[config.mk]
export PLATFORM = ihp-sg13g2
export DESIGN_NAME = alu_seq_exec
export DESIGN_NICKNAME = d
export VERILOG_FILES = /design/src/rtl/alu_seq_exec.sv
export SDC_FILE = /design/constraint.sdc
export NUM_CORES = 1
export LEC_CHECK = 0
export ABC_AREA = 1
export BUFFER_PORTS_ARGS = -buffer_cell sg13g2_buf_2
export CORE_UTILIZATION = 66
export DETAILED_ROUTE_END_ITERATION = 7
export GPL_TIMING_DRIVEN = 1
export HOLD_SLACK_MARGIN = 0.15
export PLACE_DENSITY = 0.93
export SLEW_MARGIN = 20
export SYNTH_ARGS = -nofsm -noshare
export SYNTH_HDL_FRONTEND = slang
export SYNTH_SLANG_ARGS = --single-unit
[constraint.sdc]
create_clock -name clk -period 5.6 [get_ports clk]
set_clock_uncertainty 0.15 [all_clocks]
set_input_delay 1.12 -clock clk [delete_from_list [all_inputs] [get_ports clk]]
set_output_delay 1.12 -clock clk [all_outputs]
set_load 0.02 [all_outputs]
[src/rtl/alu_seq_exec.sv]
// Sequential ALU executing the 5-bit alucontrol code with a start/busy/done handshake.
// Build option ALU_SEQ_BARREL_EN: define it for single-cycle combinational shifts instead of the bit-serial shifter.
module alu_seq_exec #(
  parameter int WIDTH = 32,
  parameter int SHW   = 5
) (
  input  logic             clk,
  input  logic             reset,
  input  logic             start,
  input  logic [4:0]       alucontrol,
  input  logic [WIDTH-1:0] a,
  input  logic [WIDTH-1:0] b,
  input  logic [SHW-1:0]   shamt,
  output logic             busy,
  output logic             done,
  output logic [WIDTH-1:0] result,
  output logic             zero,
  output logic             illegal
);

  localparam logic [4:0] OP_ADD = 5'b00010;
  localparam logic [4:0] OP_SUB = 5'b00110;
  localparam logic [4:0] OP_AND = 5'b00000;
  localparam logic [4:0] OP_OR  = 5'b00001;
  localparam logic [4:0] OP_XOR = 5'b00101;
  localparam logic [4:0] OP_SLT = 5'b00111;
  localparam logic [4:0] OP_LUI = 5'b00011;
  localparam logic [4:0] OP_SLL = 5'b01110;
  localparam logic [4:0] OP_SRL = 5'b01000;
  localparam logic [4:0] OP_SRA = 5'b11001;

`ifdef ALU_SEQ_BARREL_EN
  typedef enum logic {IDLE, FIN} state_t;
`else
  typedef enum logic [1:0] {IDLE, SHIFT, FIN} state_t;
`endif

  state_t           state;
  state_t           state_n;
  logic [WIDTH-1:0] op_res;
  logic             op_legal;
  logic             fin_load;
  logic [WIDTH-1:0] fin_res;
  logic             fin_ill;

`ifndef ALU_SEQ_BARREL_EN
  logic [4:0]       op_q;
  logic [WIDTH-1:0] work;
  logic [WIDTH-1:0] work_n;
  logic [SHW-1:0]   cnt;
  logic             shift_go;
`endif

  // Single-cycle result for the code on the inputs at accept time
  always_comb begin
    op_res   = '0;
    op_legal = 1'b1;
    case (alucontrol)
      OP_ADD: op_res = a + b;
      OP_SUB: op_res = a - b;
      OP_AND: op_res = a & b;
      OP_OR:  op_res = a | b;
      OP_XOR: op_res = a ^ b;
      OP_SLT: op_res = {{(WIDTH-1){1'b0}}, ($signed(a) < $signed(b))};
      OP_LUI: op_res = {b[15:0], 16'h0000};
`ifdef ALU_SEQ_BARREL_EN
      OP_SLL: op_res = b << shamt;
      OP_SRL: op_res = b >> shamt;
      OP_SRA: op_res = $signed(b) >>> shamt;
`else
      // Only reached with shamt == 0; nonzero amounts go through SHIFT
      OP_SLL: op_res = b;
      OP_SRL: op_res = b;
      OP_SRA: op_res = b;
`endif
      default: op_legal = 1'b0;
    endcase
  end

`ifndef ALU_SEQ_BARREL_EN
  always_comb begin
    shift_go = ((alucontrol == OP_SLL) || (alucontrol == OP_SRL) ||
                (alucontrol == OP_SRA)) && (shamt != '0);
    case (op_q)
      OP_SLL:  work_n = work << 1;
      OP_SRA:  work_n = {work[WIDTH-1], work[WIDTH-1:1]};
      default: work_n = work >> 1;
    endcase
  end
`endif

  always_comb begin
    state_n = state;
    busy    = (state != IDLE);
    done    = (state == FIN);
    case (state)
      IDLE: begin
        if (start) begin
`ifdef ALU_SEQ_BARREL_EN
          state_n = FIN;
`else
          state_n = shift_go ? SHIFT : FIN;
`endif
        end
      end
`ifndef ALU_SEQ_BARREL_EN
      SHIFT: begin
        if (cnt == SHW'(1)) state_n = FIN;
      end
`endif
      FIN:     state_n = IDLE;
      default: state_n = IDLE;
    endcase
  end

  // Result registers load only on the edge that enters FIN, so they hold across a new accept
  always_comb begin
    fin_load = 1'b0;
    fin_res  = op_res;
    fin_ill  = ~op_legal;
`ifdef ALU_SEQ_BARREL_EN
    if (state == IDLE && start) fin_load = 1'b1;
`else
    if (state == IDLE && start && !shift_go) fin_load = 1'b1;
    if (state == SHIFT && cnt == SHW'(1)) begin
      fin_load = 1'b1;
      fin_res  = work_n;
      fin_ill  = 1'b0;
    end
`endif
  end

  always_ff @(posedge clk) begin
    if (reset) begin
      state   <= IDLE;
      result  <= '0;
      zero    <= 1'b1;
      illegal <= 1'b0;
`ifndef ALU_SEQ_BARREL_EN
      op_q    <= '0;
      work    <= '0;
      cnt     <= '0;
`endif
    end else begin
      state <= state_n;
      if (fin_load) begin
        result  <= fin_res;
        zero    <= (fin_res == '0);
        illegal <= fin_ill;
      end
`ifndef ALU_SEQ_BARREL_EN
      if (state == IDLE && start) begin
        op_q <= alucontrol;
        work <= b;
        cnt  <= shamt;
      end else if (state == SHIFT) begin
        work <= work_n;
        cnt  <= cnt - SHW'(1);
      end
`endif
    end
  end

endmodule
-- Word level (Yosys, flattened, before mapping)
Cells that the tools add are included.
- input port bits: 77
- output and inout port bits: 36
- flip-flop bits (word level): 78
- word-level logic and storage cells: 62
- bitwise gates (word level): 4
- $lt $le $gt $ge: 1
- add/subtract/negate cells: 3
- reductions and logical operators: 16
- eq/ne operators: 16
- multiplexer cells: 15
- operators by type and width (operator ; number):
    $pmux W32 S8 ; 1
    $mux W32 ; 3
    $pmux W32 S2 ; 1
    $add A32 B32 Y32 ; 1
    $and A32 B32 Y32 ; 1
    $logic_not A32 Y1 ; 1
    $lt A32 B32 Y1 ; 1
    $or A32 B32 Y32 ; 1
    $sub A32 B32 Y32 ; 1
    $xor A32 B32 Y32 ; 1
    $eq A5 B3 Y1 const B ; 3
    $eq A5 B4 Y1 const B ; 3
    $eq A5 B1 Y1 const B ; 2
    $eq A5 B2 Y1 const B ; 2
    $eq A5 B5 Y1 const B ; 2
    $mux W5 ; 2
    $reduce_or A10 Y1 ; 1
    $mux W2 ; 3
    $logic_not A5 Y1 ; 1
    $reduce_bool A5 Y1 ; 1
    $sub A5 B1 Y5 const B ; 1
    $logic_and A1 B1 Y1 ; 4
    $mux W1 ; 4
    $ne A2 B2 Y1 const B ; 2
    other kinds (10) ; 12

-- Logic depth before layout (Yosys ltp)
Gate-level depths: netlist of run 1.
- word-level depth: 8
- gate-level depth with buffers: 34
- mapped depth without buffers: 34

-- Least setup slack after synthesis of run 1
OpenSTA, ideal clock, no wires.
- path type: input -> register
- from: input port b[1]
- to: register zero
- arrival: 3085 ps
- path slack: 2247 ps
- path buffers: 1
- stages on the path: 31
- required time: 5333 ps
- path through: buf_8 xor2_1 nand2_2 nand3_1 nand3_1 nand2_2 nand3_1 nand2_2 nand3_1 nand2_2 nand4_1 nand2_2 nand3_1 nand2_2 nand3_1 nand2_2 nand2_2 nand2_2 nand2_2 nand2_2 nand2_2 nand2_2 nand2_2 nand2_2 nand2_2 nand3_1 nand3_1 nand2_2 nor2b_2 nand3_1 nand2_1
- longest elaborated chain between the ends: 4
- elaborated cells between the ends (all ways): 9
- those cells by class: 2 x add/sub; 1 x order compare; 2 x mux; 3 x bitwise; 1 x reduce/logical
- ends and longest elaborated chain (element ; RTL line ; RTL):
    start, declared ; 12 ; input logic [WIDTH-1:0] b,
    $add A32 B32 Y32, or another cell as far along ; 59 ; OP_ADD: op_res = a + b;
    $pmux W32 S8 * ; 58 ; case (alucontrol)
    $mux W32 * ; 125 ; if (state == SHIFT && cnt == SHW'(1)) begin
    $logic_not A32 Y1 * ; 148 ; zero <= (fin_res == '0);
    end signal, assigned ; 148 ;
    end, declared ; 17 ; output logic zero,
Every way passes the cells marked *; elsewhere a longest branch is shown, timed or not.
A chain may end at the register's enable or synchronous reset.

-- Worst setup path after layout of run 1
- from: input port alucontrol[3]
- to: register zero
- longest elaborated chain between the ends: 8
- elaborated cells between the ends (all ways): 21
- those cells by class: 9 x eq/ne; 4 x mux; 8 x reduce/logical
- ends and longest elaborated chain (element ; RTL line ; RTL):
    start, declared ; 10 ; input logic [4:0] alucontrol,
    branches (longest 8 deep; another with $pmux W32 S8) ; -- ;
Several ways; the timed one is not identified.

==> results of run 1 <==
## worst max-delay path, stage by stage
cell	delay [ns]
buf_2	0.07
inv_1	0.05
nand2_1	0.09
nor2_1	0.18
inv_1	0.16
nor2_1	0.11
inv_1	0.15
o21ai_1	0.08
a221oi_1	0.18
nand3_1	0.13
o21ai_1	0.10
nand3_1	0.14
nor2_1	0.08
nand2_1	0.05
a21oi_1	0.08
nand3_1	0.10
nor3_1	0.11
nand2_1	0.08
nor2b_1	0.08
nand3_1	0.15
nor3_1	0.14
nand3_1	0.13
a21oi_1	0.09
nand3_1	0.11
nor2b_2	0.06
nand3_1	0.07
nand2_1	0.04
## power breakdown
group | switching (mW) | total, mW | internal, mW
Combinational | 0.249 | 0.375 | 0.126
Clock | 0.187 | 0.616 | 0.429
Sequential | 0.0178 | 0.825 | 0.807
Total | 0.453 | 1.81 | 1.36
## metrics by stage
step,setup WS (ns),instances
2_1_floorplan,2.25,1522
3_3_place_gp,1.57,1628
3_5_place_dp,1.49,1628
4_1_cts,1.79,1647
5_1_grt,1.44,1647
6_report,1.70,1647
## cells in the final DEF, fill, tap and decap left out
cell / synthesis / routed
nand2_1: 264 / 264
buf_16: 0 / 16
nor4_1: 7 / 7
a21oi_1: 179 / 179
inv_4: 1 / 1
a21o_1: 2 / 2
inv_1: 173 / 175
nand3_1: 73 / 73
or3_1: 1 / 1
nand4_1: 9 / 9
nand2b_1: 40 / 40
nor2b_2: 2 / 2
and2_1: 11 / 11
nor2b_1: 25 / 25
dfrbpq_1: 78 / 78
a21oi_2: 1 / 1
a22oi_1: 61 / 61
nand3b_1: 7 / 7
buf_8: 4 / 1
or4_1: 2 / 2
xnor2_1: 7 / 7
o21ai_1: 133 / 133
buf_2: 5 / 112
mux2_1: 2 / 2
a221oi_1: 18 / 18
nand2_2: 49 / 49
xor2_1: 3 / 3
tiehi: 1 / 78
nor2_1: 183 / 183
buf_1: 76 / 82
nor3_2: 1 / 1
inv_2: 3 / 3
and3_1: 1 / 1
nor2_2: 3 / 3
nor3_1: 17 / 17
## state kept, by name, summed over array words and instances, names as in the netlist
name,flops
op_q,5
cnt,5
work,32
zero,1
state,2
illegal,1
result,32
## cells by family after synthesis
logic type,share of synthesized area
muxes,0.00239
and+or+nand+nor,0.374
AOI/OAI and AO/OA,0.250
xor gates and xnor gates,0.00956
DFF,0.252
buffers and inverters,0.113
other,0.000478
## area by class of cell
type,instances,area [um2],area share
Tie cell,78,566,0.0326
Multi-Input combinational cell,1101,9650,0.555
Inverter,177,974,0.0560
Clock buffer,17,749,0.0431
Clock inverter,2,10.9,0.000626
Sequential cell,78,3820,0.220
Timing Repair Buffer,194,1610,0.0927
## final timing paths
path	from	slack [ns]	depth (start not counted)	to
worst max-delay path	alucontrol[3]	1.70	27	zero
worst min-delay path	illegal	0.16	2	illegal
worst max register to register	state[0]	2.32	24	zero
worst min register to register	illegal	0.16	2	illegal
## layer usage
layer | track usage | share of wire | up-vias
Metal1 | - | - | 5148
Metal2 | 0.382 | 0.45 | 4661
Metal3 | 0.240 | 0.43 | 755
Metal4 | 0.0149 | 0.12 | 20
Metal5 | 0.00256 | 0.0062 | -
==> summary.txt, run 1 <==
Run status
  • Status: finished, violations left
  • Failing checks: fanout limit

STA
  • TNS Setup: 0 ns
  • Max-fanout violation count: 1
  • Pins Over Slew Limit: 0
  • Max_slew headroom: 0.726
  • RSZ-0062 raised after global routing: false
  • Final Cycle Share: 0.697
  • Post-layout minimum cycle time: between 3 and 4 ns
  • Slew @ Worst Pin: between 0.6 and 0.7 ns
  • Final hold slack: between 0.15 and 0.2 ns
  • Final hold vios: 0
  • Setup violations, final: 0
  • FMAX: 256 MHz

CTS
  • Post-CTS resize count: 0
  • TritonCTS clock tree: built
  • Clock transition at path regs: 0.03 ns
  • Setup Fix Bufs, Post-CTS: 0
  • Root buffer cell: buf_8
  • Clock latency on the worst-skew pair: 0.31 ns
  • Cts hold-fix bufs: 0
  • Clk buf depth: 2
  • Total CTS buffers: 17
  • Sink Count: slightly below 80
  • H-tree levels: 4

Cells and area
  • Filler instances: ~1.1k
  • Design Area, Final: about 0.017 mm2
  • Synthesis-to-finish area growth: 14.5%
  • ANT cells: 0
  • Finished Core Util: 0.780
  • Final nets: 1724
  • Share of layout cells above drive strength 1: 0.115

Yosys
  • Distinct cells, synth: 35
  • Most frequent cells after synthesis: 264 x nand2_1, 183 x nor2_1, 179 x a21oi_1, 173 x inv_1, 133 x o21ai_1
  • Syn avg cell area: roughly 11 um2
  • Top_reg_cell synth: dfrbpq_1
  • Sequential element share of the synthesized area: 0.252
  • Syn Inst Count: approximately 1.4k
  • Synth top area cells: dfrbpq_1 25%, nand2_1 13%, a21oi_1 11%
  • Synth Warn #: 1
  • Cell with the most instances after synthesis: nand2_1
  • Area share of the largest cell type after synthesis: 0.252
  • Cell taking the most area after synthesis: dfrbpq_1
  • Post-Synthesis Cell Area: 0.0152 mm2
  • Yosys reg bits: ~80

Route
  • Initial detailed-routing violation count: between 900 and 1k
  • Vias: ~11k
  • Routed Antenna Nets: 0
  • Routed wl Metal4: 4760 um
  • Vias per cell: 6.43
  • WL Metal2: 18100 um
  • DRC viols: 0
  • Drt wl/cell: roughly 25 um
  • DR pass1 iterations: 5
  • DRT Wirelength: ~41000 um
  • Routed wl Metal3: 17400 um

Floorplan
  • Core ar.: roughly 0.022 mm2
  • Initial core utilization: 0.681
  • Die H: roughly 190 um
  • IO Pins: approximately 110
  • Die area: 0.0349 mm2
  • Tapcells: 0
  • Die Width: roughly 190 um
  • Row count: 39

Critical path
  • Arrival time at the worst endpoint: about 3.9 ns
  • CP Class: in2reg
  • CP Max Fanout: 8
  • Endpoint class of the critical path: register
  • Crit start category: input port
  • Critical Path RT: between 5 and 6 ns

Pwr
  • Maximum vdd drop: approximately 4 mV
  • Power Total: between 1.5 and 2 mW
  • Pwr dens: approximately 100 mW/mm2
  • LEAKAGE: between 300 and 400 nW

GRT
  • GRT Util Overall: 0.156
  • Initial antenna violation count: 0
  • Gr ovfl total: 0
  • Vias in the first global route: 9818
  • First-pass GRT wire length: ~63000 um
  • Largest net degree at the start of global routing: 17

Place
  • Final HPWL DP: roughly 33000 um
  • DP Area: between 0.015 and 0.02 mm2
  • Input/output buffers: around 110
  • Gpl congestion: ~0.56

Worst hold path
  • Worst Hold Class: reg2reg

Run
  • Max-cap violations: 0
Power figures use the tool's default switching activity.
==> inputs of run 2 (changes only) <==
Settings changed: CORE_UTILIZATION 66 to 55, PLACE_DENSITY 0.93 to 0.83.
Clock period 5.6 ns to 3.2 ns, I/O delays scaled along.
==> run 2 against run 1 <==
The flow still finishes with violations (fanout limit). Highest routed layer unchanged. Non-clock buffer count rose by 153. Sequential power rose by 75%. Die area rose by 16%. Critical endpoint unchanged. Sequential cell count did not move. Via count rose by 4.3%. Hold slack got worse by 0.0080 ns. Total power rose by 80%. Cell area rose by 7.3%. Sequential share of layout area fell by 1.5 points. Global-route usage fell by 1.7 points. First-iteration DRC count rose by 19%. Register-to-register slack got worse by 2.1 ns.
==> summary.txt, run 2 (synthesized netlist as in run 1, its figures left out) <==
Cells and area
  • FF+latch area: 0.00382 mm2 (unchanged)
  • Share of layout cells above drive strength 1: 0.117 (was 0.115)
  • Synthesis-to-finish area growth: 22.8% (was 14.5%)
  • Area of the multi-input gates: 0.00971 mm2 (was 0.00965 mm2)
  • Final Instance Count excl. Fillers: 1800 (was 1647)
  • Final nets: 1877 (was 1724)
  • Filler instances: 1475 (was 1100)
  • Design Area, Final: 0.0187 mm2 (was 0.0174 mm2)
  • Commonest cells after routing, fill and taps aside: 258 x nand2_1, 228 x buf_1, 183 x nor2_1 (was 264 x nand2_1, 183 x nor2_1, 179 x a21oi_1)
  • Top flop regs: result: 32 flops, work: 32 flops (unchanged)
  • Finished Core Util: 0.693 (was 0.780)
  • ANT cells: 0 (unchanged)
  • Most common cell after layout, fill and taps aside: nand2_1 (unchanged)

Route
  • Drt wl/cell: 23.5 um (was 24.6 um)
  • Routed wl Metal3: 18800 um (was 17400 um)
  • Routed Antenna Nets: 0 (unchanged)
  • DR pass1 iterations: 5 (unchanged)
  • Vias: 11.0k (was 10.6k)
  • Routed wl Metal4: 3790 um (was 4760 um)
  • DRT Wirelength: 42300 um (was 40600 um)
  • DRC viols: 0 (unchanged)
  • WL Metal2: 19400 um (was 18100 um)
  • Initial detailed-routing violation count: 1086 (was 913)
  • Vias per cell: 6.13 (was 6.43)

Place
  • Inst Count DP: 1775 (was 1628)
  • Gpl congestion: 0.519 (was 0.555)
  • Final HPWL DP: 34800 um (was 33100 um)
  • Input/output buffers: 112 (unchanged)
  • Pre-CTS setup slack: -0.209 ns (was 1.49 ns)
  • DP Area: 0.0177 mm2 (was 0.0166 mm2)

STA
  • Setup violations, final: 0 (unchanged)
  • PnR worst setup slack: 0.00653 ns (was 1.70 ns)
  • FMAX: 313 MHz
  • Max-fanout violation count: 1 (unchanged)
  • Max_slew headroom: 0.835 (was 0.726)
  • Post-layout minimum cycle time: roughly 3.2 ns
  • RSZ-0062 raised after global routing: true (was false)
  • Pins Over Slew Limit: 0 (unchanged)
  • Slew @ Worst Pin: 0.414 ns (was 0.688 ns)
  • Final Cycle Share: 0.998
  • Final hold vios: 0 (unchanged)

Critical path
  • CP Class: in2reg (unchanged)
  • Endpoint class of the critical path: register (unchanged)
  • R2r endpoint: zero (unchanged)
  • R2r worst-path depth: 26 (was 24)
  • Crit-path leading delay family: simple AND/OR/NAND/NOR gates (unchanged)
  • Worst r2r src: cnt[1] (was state[0])
  • CP Max Fanout: 3 (was 8)
  • Internal reg-to-reg setup slack: 0.21 ns (was 2.32 ns)
  • Arrival time at the worst endpoint: 3.23 ns (was 3.94 ns)
  • CP max-delay cell: xor2_1 (was nor2_1)
  • Critical Path RT: 3.23 ns (was 5.64 ns)
  • Most used cell, CP: nand3_1 (unchanged)
  • WP buf/inv: 2 (was 4)
  • Crit start category: input port (unchanged)
  • CP peak stage delay: 0.18 ns (about the same)

Worst hold path
  • HP Start: illegal (unchanged)
  • WHS Endpoint: illegal (unchanged)
  • Hold path depth: 2 (unchanged)
  • Worst Hold Class: reg2reg (unchanged)

Floorplan
  • Die Width: 201 um (was 187 um)
  • Row count: 43 (was 39)
  • Core ar.: 0.0269 mm2 (was 0.0223 mm2)
  • IO Pins: 113 (unchanged)
  • Initial core utilization: 0.564 (was 0.681)
  • Tapcells: 0 (unchanged)
  • Die area: 0.0405 mm2 (was 0.0349 mm2)
  • Die H: 201 um (was 187 um)

CTS
  • Sink Count: 78 (unchanged)
  • Clock latency on the worst-skew pair: 0.30 ns (was 0.31 ns)
  • Clock transition at path regs: 0.03 ns (about the same)
  • Root buffer cell: buf_8 (unchanged)
  • Total CTS buffers: 17 (unchanged)
  • TritonCTS clock tree: built (unchanged)
  • Clk buf depth: 2 (unchanged)
  • Cts hold-fix bufs: 0 (unchanged)
  • H-tree levels: 4 (unchanged)

Pwr
  • LEAKAGE: 604 nW (was 394 nW)
  • Clock network fraction of design power: 0.338 (was 0.339)
  • Switching share of power: 0.256 (was 0.250)
  • Power Total: 3.26 mW (was 1.81 mW)
  • Comb pwr share: 0.220 (was 0.206)
  • Internal: 2.43 mW (was 1.36 mW)
  • Net Switching: 0.835 mW (was 0.453 mW)
  • Pwr dens: 175 mW/mm2 (was 104 mW/mm2)
  • Maximum vdd drop: 7.08 mV (was 3.99 mV)
  • Part of the power in registers: 0.442 (was 0.454)

GRT
  • First-pass GRT wire length: 65400 um (was 62900 um)
  • GRT Util Overall: 0.139 (was 0.156)
  • Largest net degree at the start of global routing: 17 (unchanged)
  • Vias in the first global route: 10.4k (was 9818)
  • Initial antenna violation count: 0 (unchanged)
  • Gr ovfl total: 0 (unchanged)

Run status
  • Failing checks: fanout limit (unchanged)
  • Status: finished, violations left (unchanged)

Run
  • Max-cap violations: 0 (unchanged)
run 2: changes by cell type in the layout (fill, tap and decap cells not counted), moves of 2 or more:
cell	previous run	this run
a21oi_1	179	176
a21oi_2	1	4
buf_1	82	228
buf_4	0	3
buf_8	1	3
inv_1	175	172
inv_2	3	6
nand2_1	264	258
nand2_2	49	55
nor3_1	17	15
nor3_2	1	3
run 2: worst register-to-register path: stages, from the launching register on:
cell and delay (ns):
dfrbpq_1 0.21, inv_1 0.04, nand2_1 0.05, inv_1 0.04, and2_1 0.11, nand2_2 0.14
buf_1 0.21, o21ai_1 0.08, a221oi_1 0.10, nand3_1 0.12, o21ai_1 0.07, nand3_1 0.11
nor2_1 0.08, nand2_1 0.07, a21oi_2 0.07, nand3_1 0.14, nor3_2 0.11, nand2_1 0.07
nor2b_1 0.06, nand3_1 0.15, nor3_2 0.12, nand3_1 0.16, a21oi_1 0.11, nand3_1 0.15
nor2b_2 0.07, nand3_1 0.07, nand2_1 0.04
run 2: power groups by stage:
stage          combinational [mW]  sequential [mW]  clock [mW]
2_1_floorplan               0.423             1.47           0
3_3_place_gp                0.670             1.45           0
3_5_place_dp                0.687             1.45           0
4_1_cts                     0.692             1.44        1.11
5_1_grt                     0.788             1.45        1.15
6_report                    0.718             1.44        1.10
run 2: layout make-up:
class | count | share of cell area
inverters | 177 | 0.0525
multi-input cells | 1101 | 0.521
clock inverters | 2 | 0.000584
tie cells | 78 | 0.0304
flip-flops and latches | 78 | 0.205
repair buffers | 347 | 0.151
clock buffers | 17 | 0.0402
run 2: per-stage QoR:
stage	setup TNS [ns]	hold WS, ns
global placement	-0.136	0.142
floorplan	0	0.166
CTS	0	0.163
global route	-0.141	0.178
finish	0	0.156
detailed placement	-0.361	0.155
run 2: worst max-delay path by stage:
stage,startpoint,endpoint,depth (start not counted)
global placement,b[1],zero,28
finish,a[1],zero,27
global route,b[1],zero,27
detailed placement,b[1],zero,27
floorplan,b[1],zero,31
CTS,b[1],zero,29
run 2: metal layers:
| metal | global-route usage | part of all wire | vias to the layer above |
|---|---|---|---|
| Metal5 | 0.00247 | 0.0089 | - |
| Metal4 | 0.00885 | 0.089 | 33 |
| Metal2 | 0.332 | 0.46 | 4890 |
| Metal1 | - | - | 5444 |
| Metal3 | 0.224 | 0.44 | 674 |
run 2: timing repair:
item	CTS	global route
resized for setup	0	22
setup buffers	0	6
endpoints found under the setup margin	0	3
==> inputs of run 3 (changes only) <==
==> constraint.sdc (replaced) <==
create_clock -name clk -period 3.2 [get_ports clk]
set_clock_uncertainty 0.15 [all_clocks]
set_input_delay 0 -clock clk [delete_from_list [all_inputs] [get_ports clk]]
set_output_delay 0 -clock clk [all_outputs]
set_load 0.02 [all_outputs]
==> run 3 against run 2 <==
Final cell count is 1.9% lower. Routed wire length rose by 4.9%. Die area unchanged. Total power is 1.1% higher. Fmax grew 5.7%. Sequential share of layout area decreased by 0.62 points. First-iteration DRC count down 2.2%. Sequential power about the same. Cell area increased by 3.1%. Non-clock buffer count is 34 lower. The run still ends with fanout limit unresolved.
==> summary.txt, run 3 (synthesized netlist as in run 1, its figures left out) <==
Run status
  • Status: finished, violations left (unchanged)
  • Failing checks: fanout limit (unchanged)

Pwr
  • Clock network fraction of design power: 0.331 (was 0.338)
  • Power Total: 3.30 mW (was 3.26 mW)
  • Switching share of power: 0.253 (was 0.256)
  • Part of the power in registers: 0.438 (was 0.442)
  • Maximum vdd drop: 3.51 mV (was 7.08 mV)
  • Comb pwr share: 0.231 (was 0.220)
  • LEAKAGE: 595 nW (was 604 nW)
  • Pwr dens: 171 mW/mm2 (was 175 mW/mm2)
  • Net Switching: 0.833 mW (was 0.835 mW)
  • Internal: 2.46 mW (was 2.43 mW)

GRT
  • Top Usage Layer GRT: Metal2 (unchanged)
  • Grt Metal4 use: 0.00752 (was 0.00885)
  • GRT Util Overall: 0.146 (was 0.139)
  • First-pass GRT wire length: 68200 um (was 65400 um)
  • Metal2 Resource Use GR: 0.357 (was 0.332)
  • Initial antenna violation count: 0 (unchanged)
  • Largest net degree at the start of global routing: 17 (unchanged)
  • Gr ovfl total: 0 (unchanged)
  • Vias in the first global route: 10.4k (about the same)
  • Metal3 Usage GRT: 0.232 (was 0.224)

STA
  • Pins Over Slew Limit: 0 (unchanged)
  • Max_slew headroom: 0.820 (was 0.835)
  • Setup violations, final: 0 (unchanged)
  • Final hold slack: 0.147 ns (was 0.156 ns)
  • Final Cycle Share: 0.944 (was 0.998)
  • Final hold vios: 0 (unchanged)
  • TNS Setup: 0 ns (unchanged)
  • RSZ-0062 raised after global routing: true (unchanged)
  • FMAX: 331 MHz (was 313 MHz)
  • Max-fanout violation count: 1 (unchanged)
  • Slew @ Worst Pin: 0.451 ns (was 0.414 ns)
  • Post-layout minimum cycle time: 3.02 ns (was 3.19 ns)
  • PnR worst setup slack: 0.178 ns (was 0.00653 ns)

Floorplan
  • Initial core utilization: 0.564 (unchanged)
  • Core ar.: 0.0269 mm2 (unchanged)
  • Row count: 43 (unchanged)
  • Die H: 201 um (unchanged)
  • IO Pins: 113 (unchanged)
  • Die Width: 201 um (unchanged)
  • Die area: 0.0405 mm2 (unchanged)
  • Tapcells: 0 (unchanged)

Critical path
  • CP peak stage delay: 0.37 ns (was 0.18 ns)
  • CP Max Fanout: 7 (was 3)
  • R2r endpoint: zero (unchanged)
  • Internal reg-to-reg setup slack: 0.28 ns (was 0.21 ns)
  • Crit-path leading delay family: simple AND/OR/NAND/NOR gates (unchanged)
  • Critical Path RT: 3.23 ns (about the same)
  • WP buf/inv: 4 (was 2)
  • Most used cell, CP: nand3_1 (unchanged)
  • Arrival time at the worst endpoint: 3.05 ns (was 3.23 ns)
  • Crit start category: input port (unchanged)
  • CP Class: in2reg (unchanged)
  • R2r worst-path depth: 23 (was 26)
  • CP max-delay cell: dlygate4sd3_1 (was xor2_1)
  • Endpoint class of the critical path: register (unchanged)
  • Worst r2r src: op_q[4] (was cnt[1])

Route
  • Initial detailed-routing violation count: 1062 (was 1086)
  • Vias per cell: 6.29 (was 6.13)
  • Drt wl/cell: 25.1 um (was 23.5 um)
  • DRC viols: 0 (unchanged)
  • Vias: 11.1k (was 11.0k)
  • Routed Antenna Nets: 0 (unchanged)
  • DR pass1 iterations: 5 (unchanged)
  • DRT Wirelength: 44400 um (was 42300 um)

Worst hold path
  • Worst Hold Class: in2reg (was reg2reg)
  • Hold path depth: 10 (was 2)
  • HP Start: a[30] (was illegal)
  • WHS Endpoint: result[31] (was illegal)

Cells and area
  • ANT cells: 0 (unchanged)
  • Design Area, Final: 0.0192 mm2 (was 0.0187 mm2)
  • Synthesis-to-finish area growth: 26.6% (was 22.8%)
  • Most common cell after layout, fill and taps aside: nand2_1 (unchanged)
  • Share of layout cells above drive strength 1: 0.122 (was 0.117)
  • Final Instance Count excl. Fillers: 1766 (was 1800)
  • Commonest cells after routing, fill and taps aside: 251 x nand2_1, 179 x a21oi_1, 177 x nor2_1 (was 258 x nand2_1, 228 x buf_1, 183 x nor2_1)
  • Final nets: 1843 (was 1877)
  • Top flop regs: result: 32 flops, work: 32 flops (unchanged)
  • Finished Core Util: 0.715 (was 0.693)
  • Filler instances: 1389 (was 1475)

Place
  • Input/output buffers: 112 (unchanged)
  • DP Area: 0.0166 mm2 (was 0.0177 mm2)
  • Gpl congestion: 0.529 (was 0.519)
  • Inst Count DP: 1629 (was 1775)
  • Final HPWL DP: 34000 um (was 34800 um)
  • Pre-CTS setup slack: 0.223 ns (was -0.209 ns)

CTS
  • Total CTS buffers: 17 (unchanged)
  • H-tree levels: 4 (unchanged)
  • Clock latency on the worst-skew pair: 0.30 ns (about the same)
  • TritonCTS clock tree: built (unchanged)
  • Clk buf depth: 2 (unchanged)
  • Sink Count: 78 (unchanged)
  • Root buffer cell: buf_8 (unchanged)
  • Clock transition at path regs: 0.03 ns (about the same)

Run
  • Max-cap violations: 0 (unchanged)
[run 3: final cells by class]
cell class | instances | area [um2] | area share
flip-flops and latches | 78 | 3820 | 0.199
clock buffers | 17 | 749 | 0.0390
tie cells | 78 | 566 | 0.0294
clock inverters | 2 | 10.9 | 0.000566
inverters | 177 | 974 | 0.0506
multi-input cells | 1101 | 9730 | 0.506
repair buffers | 313 | 3380 | 0.176
[run 3: timing repair]
action	in CTS	in global routing
endpoints found under the setup margin	0	6
hold buffers	98	0
hold endpoints to repair	76	0
resized for setup	0	33
setup buffers	0	24
[run 3: routing by layer]
metal,share of wire,routed length [um]
Metal2,0.46,20400
Metal3,0.43,19100
Metal4,0.10,4600
Metal5,0.0073,323
[run 3: power by group through the flow]
stage | combinational (mW) | clock [mW] | sequential, mW
5_1_grt | 0.829 | 1.14 | 1.45
4_1_cts | 0.720 | 1.10 | 1.44
3_3_place_gp | 0.621 | 0 | 1.45
2_1_floorplan | 0.423 | 0 | 1.47
6_report | 0.760 | 1.09 | 1.44
3_5_place_dp | 0.635 | 0 | 1.45
[run 3: worst reg2reg max path: stages, from the launching register on]
cell and delay, ns:
dfrbpq_1 0.19, nor2_1 0.07, nand4_1 0.26, buf_1 0.19, o21ai_1 0.10, inv_1 0.06, o21ai_1 0.13, and2_1 0.12
nand3_1 0.07, nor2_1 0.07, nand2_1 0.07, a21oi_1 0.09, nand3_1 0.13, nor3_1 0.11, nand2_1 0.08, nor2b_1 0.06
nand3_1 0.14, nor3_2 0.13, nand3_1 0.16, a21oi_1 0.10, nand3_1 0.11, nor2b_2 0.07, nand3_1 0.09, nand2_1 0.04
[run 3: how the worst max path moves through the flow]
stage	depth (start not counted)	endpoint	from
after detailed placement	27	zero	alucontrol[3]
after CTS	34	zero	b[0]
after floorplan	26	zero	cnt[0]
final	29	zero	alucontrol[0]
after global routing	28	zero	alucontrol[4]
after global placement	27	zero	alucontrol[3]
